## src/rtl/data_memory_responder_if.sv

```systemverilog
// rtl/data_memory_responder_if.sv - load/store request/response bus between initiator and data memory
//
// Signals:
//   req    initiator -> memory  access request, sampled only while the memory is idle
//   we     initiator -> memory  1 = store word, 0 = load word
//   addr   initiator -> memory  byte address
//   wdata  initiator -> memory  store data
//   ready  memory -> initiator  one-cycle completion pulse
//   rdata  memory -> initiator  load result
//   err    memory -> initiator  misaligned-access flag, meaningful while ready=1
//   busy   memory -> initiator  memory is not idle
interface data_memory_responder_if;
    logic        req;
    logic        we;
    logic [31:0] addr;
    logic [31:0] wdata;
    logic        ready;
    logic [31:0] rdata;
    logic        err;
    logic        busy;

    modport master (
        output req, we, addr, wdata,
        input  ready, rdata, err, busy
    );

    modport slave (
        input  req, we, addr, wdata,
        output ready, rdata, err, busy
    );
endinterface

```

## src/rtl/data_memory_responder.sv

```systemverilog
// rtl/data_memory_responder.sv - multi-cycle word-addressed data memory with wait states
//
// Ports:
//   clk    system clock, rising edge
//   reset  asynchronous active-low reset, released synchronously by the clock
//   bus    slave side of data_memory_responder_if (req/we/addr/wdata in, ready/rdata/err/busy out)
//
// Parameters:
//   DEPTH_LOG2  log2 of the number of 32-bit words
//   LATENCY     extra wait cycles before an access completes (0..15)
module data_memory_responder #(
    parameter int DEPTH_LOG2 = 6,
    parameter int LATENCY    = 2
) (
    input  logic                    clk,
    input  logic                    reset,
    data_memory_responder_if.slave  bus
);
    localparam int DEPTH = 1 << DEPTH_LOG2;

    typedef enum logic [1:0] {
        ST_IDLE,
        ST_WAIT,
        ST_RESP
    } state_t;

    state_t      state;
    state_t      next_state;
    logic [3:0]  cnt;
    logic        lat_we;
    logic [31:0] lat_addr;
    logic [31:0] lat_wdata;
    logic [31:0] rdata_q;
    logic        err_q;

    logic [31:0] mem [DEPTH];

    logic                  access;
    logic                  aligned;
    logic                  mem_write;
    logic [DEPTH_LOG2-1:0] index;

    // Upper address bits only alias; they never select anything.
    logic unused_addr_bits;
    assign unused_addr_bits = &{1'b0, lat_addr[31:DEPTH_LOG2+2]};

    assign index   = lat_addr[DEPTH_LOG2+1:2];
    assign aligned = (lat_addr[1:0] == 2'b00);
    // The access happens on the edge that leaves WAIT.
    assign access  = (state == ST_WAIT) && (cnt == 4'(LATENCY));
    // Qualify with reset so a store caught by reset at the same edge is dropped.
    assign mem_write = reset && access && aligned && lat_we;

    always_ff @(posedge clk or negedge reset) begin
        if (!reset) begin
            state <= ST_IDLE;
        end else begin
            state <= next_state;
        end
    end

    always_comb begin
        next_state = state;
        case (state)
            ST_IDLE: if (bus.req) next_state = ST_WAIT;
            ST_WAIT: if (cnt == 4'(LATENCY)) next_state = ST_RESP;
            ST_RESP: next_state = ST_IDLE;
            default: next_state = ST_IDLE;
        endcase
    end

    always_ff @(posedge clk or negedge reset) begin
        if (!reset) begin
            cnt       <= 4'd0;
            lat_we    <= 1'b0;
            lat_addr  <= 32'h0;
            lat_wdata <= 32'h0;
            rdata_q   <= 32'h0;
            err_q     <= 1'b0;
        end else begin
            case (state)
                ST_IDLE: begin
                    if (bus.req) begin
                        lat_we    <= bus.we;
                        lat_addr  <= bus.addr;
                        lat_wdata <= bus.wdata;
                        cnt       <= 4'd0;
                    end
                end
                ST_WAIT: begin
                    if (access) begin
                        if (!aligned) begin
                            rdata_q <= 32'h0;
                            err_q   <= 1'b1;
                        end else begin
                            // Stores leave rdata holding the last load result.
                            if (!lat_we) rdata_q <= mem[index];
                            err_q <= 1'b0;
                        end
                    end else begin
                        cnt <= cnt + 4'd1;
                    end
                end
                ST_RESP: begin
                    err_q <= 1'b0;
                end
                default: ;
            endcase
        end
    end

    // Storage is deliberately not reset so contents survive a reset.
    always_ff @(posedge clk) begin
        if (mem_write) begin
            mem[index] <= lat_wdata;
        end
    end

    assign bus.ready = (state == ST_RESP);
    assign bus.busy  = (state != ST_IDLE);
    assign bus.rdata = rdata_q;
    assign bus.err   = err_q;
endmodule

```

## src/flat_wrapper.sv

```systemverilog
// flat-port wrapper written by rule: the top's interface ports become plain ports
module data_memory_responder_flat 
#(
    parameter int DEPTH_LOG2 = 6,
    parameter int LATENCY    = 2
)
  (clk, reset, bus_req, bus_we, bus_addr, bus_wdata, bus_ready, bus_rdata, bus_err, bus_busy);
  data_memory_responder_if bus_i ();
  input  logic clk;
  input  logic reset;
  input wire logic [$bits(bus_i.req)-1:0] bus_req;
  input wire logic [$bits(bus_i.we)-1:0] bus_we;
  input wire logic [$bits(bus_i.addr)-1:0] bus_addr;
  input wire logic [$bits(bus_i.wdata)-1:0] bus_wdata;
  output wire logic [$bits(bus_i.ready)-1:0] bus_ready;
  output wire logic [$bits(bus_i.rdata)-1:0] bus_rdata;
  output wire logic [$bits(bus_i.err)-1:0] bus_err;
  output wire logic [$bits(bus_i.busy)-1:0] bus_busy;
  assign bus_i.req = bus_req;
  assign bus_i.we = bus_we;
  assign bus_i.addr = bus_addr;
  assign bus_i.wdata = bus_wdata;
  assign bus_ready = bus_i.ready;
  assign bus_rdata = bus_i.rdata;
  assign bus_err = bus_i.err;
  assign bus_busy = bus_i.busy;
  data_memory_responder #(.DEPTH_LOG2(DEPTH_LOG2), .LATENCY(LATENCY)) u_core (.clk(clk), .reset(reset), .bus(bus_i));
endmodule
```

## config.mk

```make
export PLATFORM = ihp-sg13g2
export DESIGN_NAME = data_memory_responder_flat
export DESIGN_NICKNAME = d
export VERILOG_FILES = /design/src/rtl/data_memory_responder_if.sv /design/src/rtl/data_memory_responder.sv /design/src/flat_wrapper.sv
export SDC_FILE = /design/constraint.sdc
export NUM_CORES = 2
export LEC_CHECK = 0
export BUFFER_PORTS_ARGS = -buffer_cell sg13g2_buf_4
export CORE_MARGIN = 20
export CORE_UTILIZATION = 29
export CTS_BUF_LIST = sg13g2_buf_16
export CTS_CLUSTER_SIZE = 5
export DETAILED_ROUTE_END_ITERATION = 10
export PLACE_DENSITY = 0.46
export SKIP_LAST_GASP = 1
export SLEW_MARGIN = 25
export SYNTH_ARGS = -nofsm -noshare
export SYNTH_HDL_FRONTEND = slang
export SYNTH_SLANG_ARGS = --single-unit
```

## constraint.sdc

```tcl
create_clock -name clk -period 1.9 [get_ports clk]
set_input_delay 0.38 -clock clk [delete_from_list [all_inputs] [get_ports clk]]
set_output_delay 0.38 -clock clk [all_outputs]
set_load 0.02 [all_outputs]
```

* After elaboration in Yosys (flattened, before gate mapping) *
Memory sizes are Yosys's and may differ from the RTL's.
Cells that the tools add are included.
W data, S select, Z words.

storage, ports and cells
  bits in registers = 80
  RAM bits = 2048
  output and inout bits = 35
  word-level logic and storage cells = 44
  memories kept = 1

memories
  name        words  bits a word  rd ports  clocked after memory_dff  wr ports  RTL line                     text
  u_core.mem  64     32           1         0                         1         data_memory_responder.sv:36  logic [31:0] mem [DEPTH];

cells by class
  add/sub/neg operators = 1
  eq/ne operators = 8
  multiplexer cells = 13
  reductions and logical operators = 14

operators with widths
  operator               count
  $mux W32               2
  $mux W4                2
  $ne A2 B2 Y1 const B   4
  $pmux W4 S2            1
  $reduce_and A2 Y1      3
  $reduce_and A3 Y1      2
  $reduce_bool A2 Y1     3
  $add A4 B1 Y4 const B  1
  $eq A4 B2 Y1 const B   1
  $logic_and A1 B1 Y1    4
  $logic_not A2 Y1       2
  $mux W1                4
  $mux W2                2
  $pmux W2 S2            1
  $eq A2 B1 Y1 const B   1
  $eq A2 B2 Y1 const B   1
  $ne A2 B1 Y1 const B   1
  $pmux W1 S2            1

* Longest topological paths before layout *
  word-level depth = 7
  mapped depth = 13

* Least setup slack after synthesis *
Ideal clock, no wire load.

  path kind = register to register
  start = register u_core.state[1]
  end = memory u_core.mem[5][15]
  data arrival time = 1.458 ns
  data required time = 1.782 ns
  setup slack = 0.324 ns
  cell stages (with the launch flop) = 14
  buffers on the path = 7
  clock period less this slack = 1.576 ns
  path through = dfrbpq_1 > buf_8 > nand2b_2 > buf_8 > nor4_2 > buf_8 > and2_2 > buf_8 > and4_1 > buf_8 > nand2_2 > buf_8 > buf_16 > mux2_1

on the way
  word-level cells in the longest chain between the ends = 7

ends and longest elaborated chain
  element                           RTL line                      text
  from (decl)                       data_memory_responder.sv:27   state_t state;
  from (signal assigned)            data_memory_responder.sv:58   state <= next_state;
  $eq A2 B1 Y1                      data_memory_responder.sv:50   assign access = (state == ST_WAIT) && (cnt == 4'(LATENCY));
  $logic_and A1 B1 Y1               data_memory_responder.sv:50
  $logic_and A1 B1 Y1 (3 in a row)  data_memory_responder.sv:52   assign mem_write = reset && access && aligned && lat_we;
  $mux W1                           data_memory_responder.sv:114  if (mem_write) begin
  $mux W1 (not written as such)     data_memory_responder.sv:115  mem[index] <= lat_wdata;
  to (decl)                         data_memory_responder.sv:36

Every way passes these cells.

* Final worst setup path *
  start = register u_core.lat_addr[2]
  end = register u_core.rdata_q[13], in the netlist u_core.bus.rdata[13]

on the way
  word-level cells in the longest chain between the ends = 3

ends and longest elaborated chain
  element                 RTL line                     text
  from (decl)             data_memory_responder.sv:31  logic [31:0] lat_addr;
  from (signal assigned)  data_memory_responder.sv:85  lat_addr <= bus.addr;
  $mem_v2 Z64 W32         --
  $mux W32                data_memory_responder.sv:97  if (!lat_we) rdata_q <= mem[index];
  $mux W32                data_memory_responder.sv:92  if (!aligned) begin
  to (signal assigned)    data_memory_responder.sv:97
  to (decl)               data_memory_responder.sv:33  logic [31:0] rdata_q;

Every way passes these cells. The select of a mux whose other input is x is not followed.
A chain may end at the register's enable or synchronous reset.

==> out/results.txt <==
status - finished, violations left
failing checks - fanout limit, setup timing
Setup crit end - u_core.bus.rdata[13]
share of layout cells above drive strength 1 - 0.174
VDD IR max - 25,700 µV
drt drc - 0
largest net degree at the start of global routing - 17
Seq pwr share - 0.398
routability cong. - 0.462
Synth Register Bits - 2,128
top cells by area, synth - dfrbpq_1, mux2_1, buf_16
NetSw - 41,100 µW
post-synth top area share - 0.562
Synth cell types - 35
final WL - 546 mm
combinational power share - 0.251
Slew headroom - 0.804
PortBufs - 78
Cell Rows - 210
worst hold margin - 0.312 ns
FF-to-FF Start - u_core.lat_addr[2]
Vias/cell - 6.17
RSZ-0062 raised after global routing - true
pwr/cell area - 666 mW/mm²
fin crit share - 1.01
Iter 0 DRT Violations - 3,506
die span in y - 840 µm
Worst EP arrival - 2.31 ns
CORE AREA - 0.634 mm²
switching share of power - 0.255
Tapcells - 0
initial antenna violation count - 14
worst slack, placed - -0.485 ns
Final Slew Violations - 0
post-synthesis sequential area ratio - 0.562
multi-input logic area - 0.0662 mm²
max capacitance violation total - 0
routed via count - 67,713
root buf cell - buf_16
area delta synth->final - 30.6%
Final Setup Violations - 2
IO Count - 103
GRT Residual Overflow - 0
clk_skew - 0.0219 ns
CTS H-tree depth - 6
count leader, synth - mux2_1
ys flop type - dfrbpq_1
Setup Crit Path Kind - register to register
hold path depth - 1
Worst Path Required - 2.29 ns
CP Launch Point - u_core.lat_addr[2]
per-cell routed wire length - 49.8 µm
die area - 0.705 mm²
Yosys warning count - 1
Worst Tran Pin Value - 0.491 ns
worst skew pair latency - 0.51 ns
P_int - 120,000 µW
LEAKAGE - 26.6 µW
Mapped Area - 0.185 mm²
Fill cells - 37,673
CTS tree - built
Reg area - 0.104 mm²
Commonest cells post-synth - mux2_1, dfrbpq_1, a22oi_1
CTS Buf Count - 495
chip width - 840 µm
area leader, netlist - dfrbpq_1
Longest Clk Path Bufs - 4
reg2reg end - u_core.bus.rdata[13]
setup TNS - -0.0281 ns
element type at the critical path end - register
Final ANT Viol Nets - 0
DRT Pass-1 Iters - 5
crit-path max FO - 7
fin util - 0.382
Hold Path Class - register to register
Worst Reg-to-Reg Cells - 13
CP Launch Type - register
Synth Area per Inst - 25.7 µm²
Mapped Cells - 7,210
Final #Nets - 11,016
setup ws final - -0.0203 ns
post-route minimum period - 1.92 ns
power share of the clock group - 0.351
first-pass GRT wire length - 735 mm
Initial Utilization - 0.292
Highest Clock Rate - 521 MHz
max-fanout violation count - 4
Final Hold Viols - 0
number of global-route vias before repair - 72,985
TritonCTS Sinks - 2,128
clk slew on worst S/H paths - 0.02 ns
GRT Overall Usage - 0.0965
post-DP HPWL - 416 mm
Worst R2R Setup Slack - -0.02 ns
-- how the worst min path moves through the flow --
stage,start,endpoint,slack [ns]
CTS,bus_wdata[18],u_core.lat_wdata[18],0.23
global placement,u_core.mem[31][2],u_core.mem[31][2],0.31
global route,bus_wdata[17],u_core.lat_wdata[17],0.24
finish,u_core.mem[6][7],u_core.mem[6][7],0.31
detailed placement,u_core.mem[62][0],u_core.mem[62][0],0.31
floorplan,u_core.mem[14][2],u_core.mem[14][2],0.30
-- state kept, by name, summed over array words and instances (netlist names) --
register          cells
u_core.mem         2048
u_core.bus.rdata     32
u_core.lat_wdata     32
u_core.lat_addr       8
u_core.cnt            4
u_core.state          2
u_core.bus.err        1
u_core.lat_we         1
-- power by group through the flow --
stage	combinational (µW)	sequential (µW)	clock [µW]
floorplan	18500	63600	0
global placement	37000	64700	0
CTS	39500	64300	56500
global route	43200	64400	58400
finish	40500	64200	56500
detailed placement	37100	64700	0
-- critical path: stages (launching register included) --
cell	delay (ns)
dfrbpq_2	0.21
buf_16	0.10
buf_2	0.09
buf_8	0.07
buf_16	0.07
buf_16	0.08
buf_16	0.07
mux2_1	0.16
a221oi_1	0.23
a21oi_2	0.08
o21ai_1	0.21
nand2_1	0.13
nor3_2	0.23
o21ai_1	0.08
-- per-layer routing --
metal / wire, µm / global-route usage
Metal5: 168 / 0.0000237
Metal4: 9520 / 0.000424
Metal3: 264000 / 0.172
Metal2: 273000 / 0.217
-- kinds of logic after synthesis --
kind of cell | Yosys count | share of synthesized area
compound gates | 1077 | 0.0629
xor+xnor | 2 | 0.000157
buf+inv | 889 | 0.0829
flops | 2128 | 0.562
mux | 2610 | 0.268
other cells | 1 | 0.0000391
simple gates | 503 | 0.0237
-- cell usage in the layout (no fill, tap or decap), drive strengths merged, types with 19 or more instances in the layout --
cell type	netlist	routed
buf	872	2541
mux2	2493	2493
dfrbpq	2128	2128
tiehi	1	2048
a22oi	427	427
o21ai	289	289
a221oi	197	197
nand2	147	147
a21oi	146	146
nor2	145	145
mux4	117	117
nand2b	71	71
dlygate4sd3	0	42
nand3	40	40
and2	25	25
nand4	19	19
nor3	19	19
nor2b	19	19
-- through the flow --
| step | total power [µW] | instances | instance area, µm² |
|---|---|---|---|
| after floorplan | 82100 | 9257 | 200000 |
| after global placement | 102000 | 10231 | 212000 |
| after detailed placement | 102000 | 10232 | 212000 |
| after CTS | 160000 | 10864 | 239000 |
| after global routing | 166000 | 10969 | 242000 |
| final | 161000 | 10970 | 242000 |
-- cell type report --
cell class              instances  area share
flip-flops and latches       2128       0.430
tie cells                    2048      0.0614
clock buffers                 517      0.0968
inverters                      17    0.000405
repair buffers               2066       0.138
multi-input cells            4192       0.273
diodes                          1   0.0000225
clock inverters                 1   0.0000300
-- what timing repair did --
action,in CTS,in global routing
hold buffers,42,0
hold endpoints to repair,42,0
pin swaps,137,163
setup buffers,80,116
resized for setup,203,236
endpoints found under the setup margin,1250,787
Power figures use the tool's default switching activity.
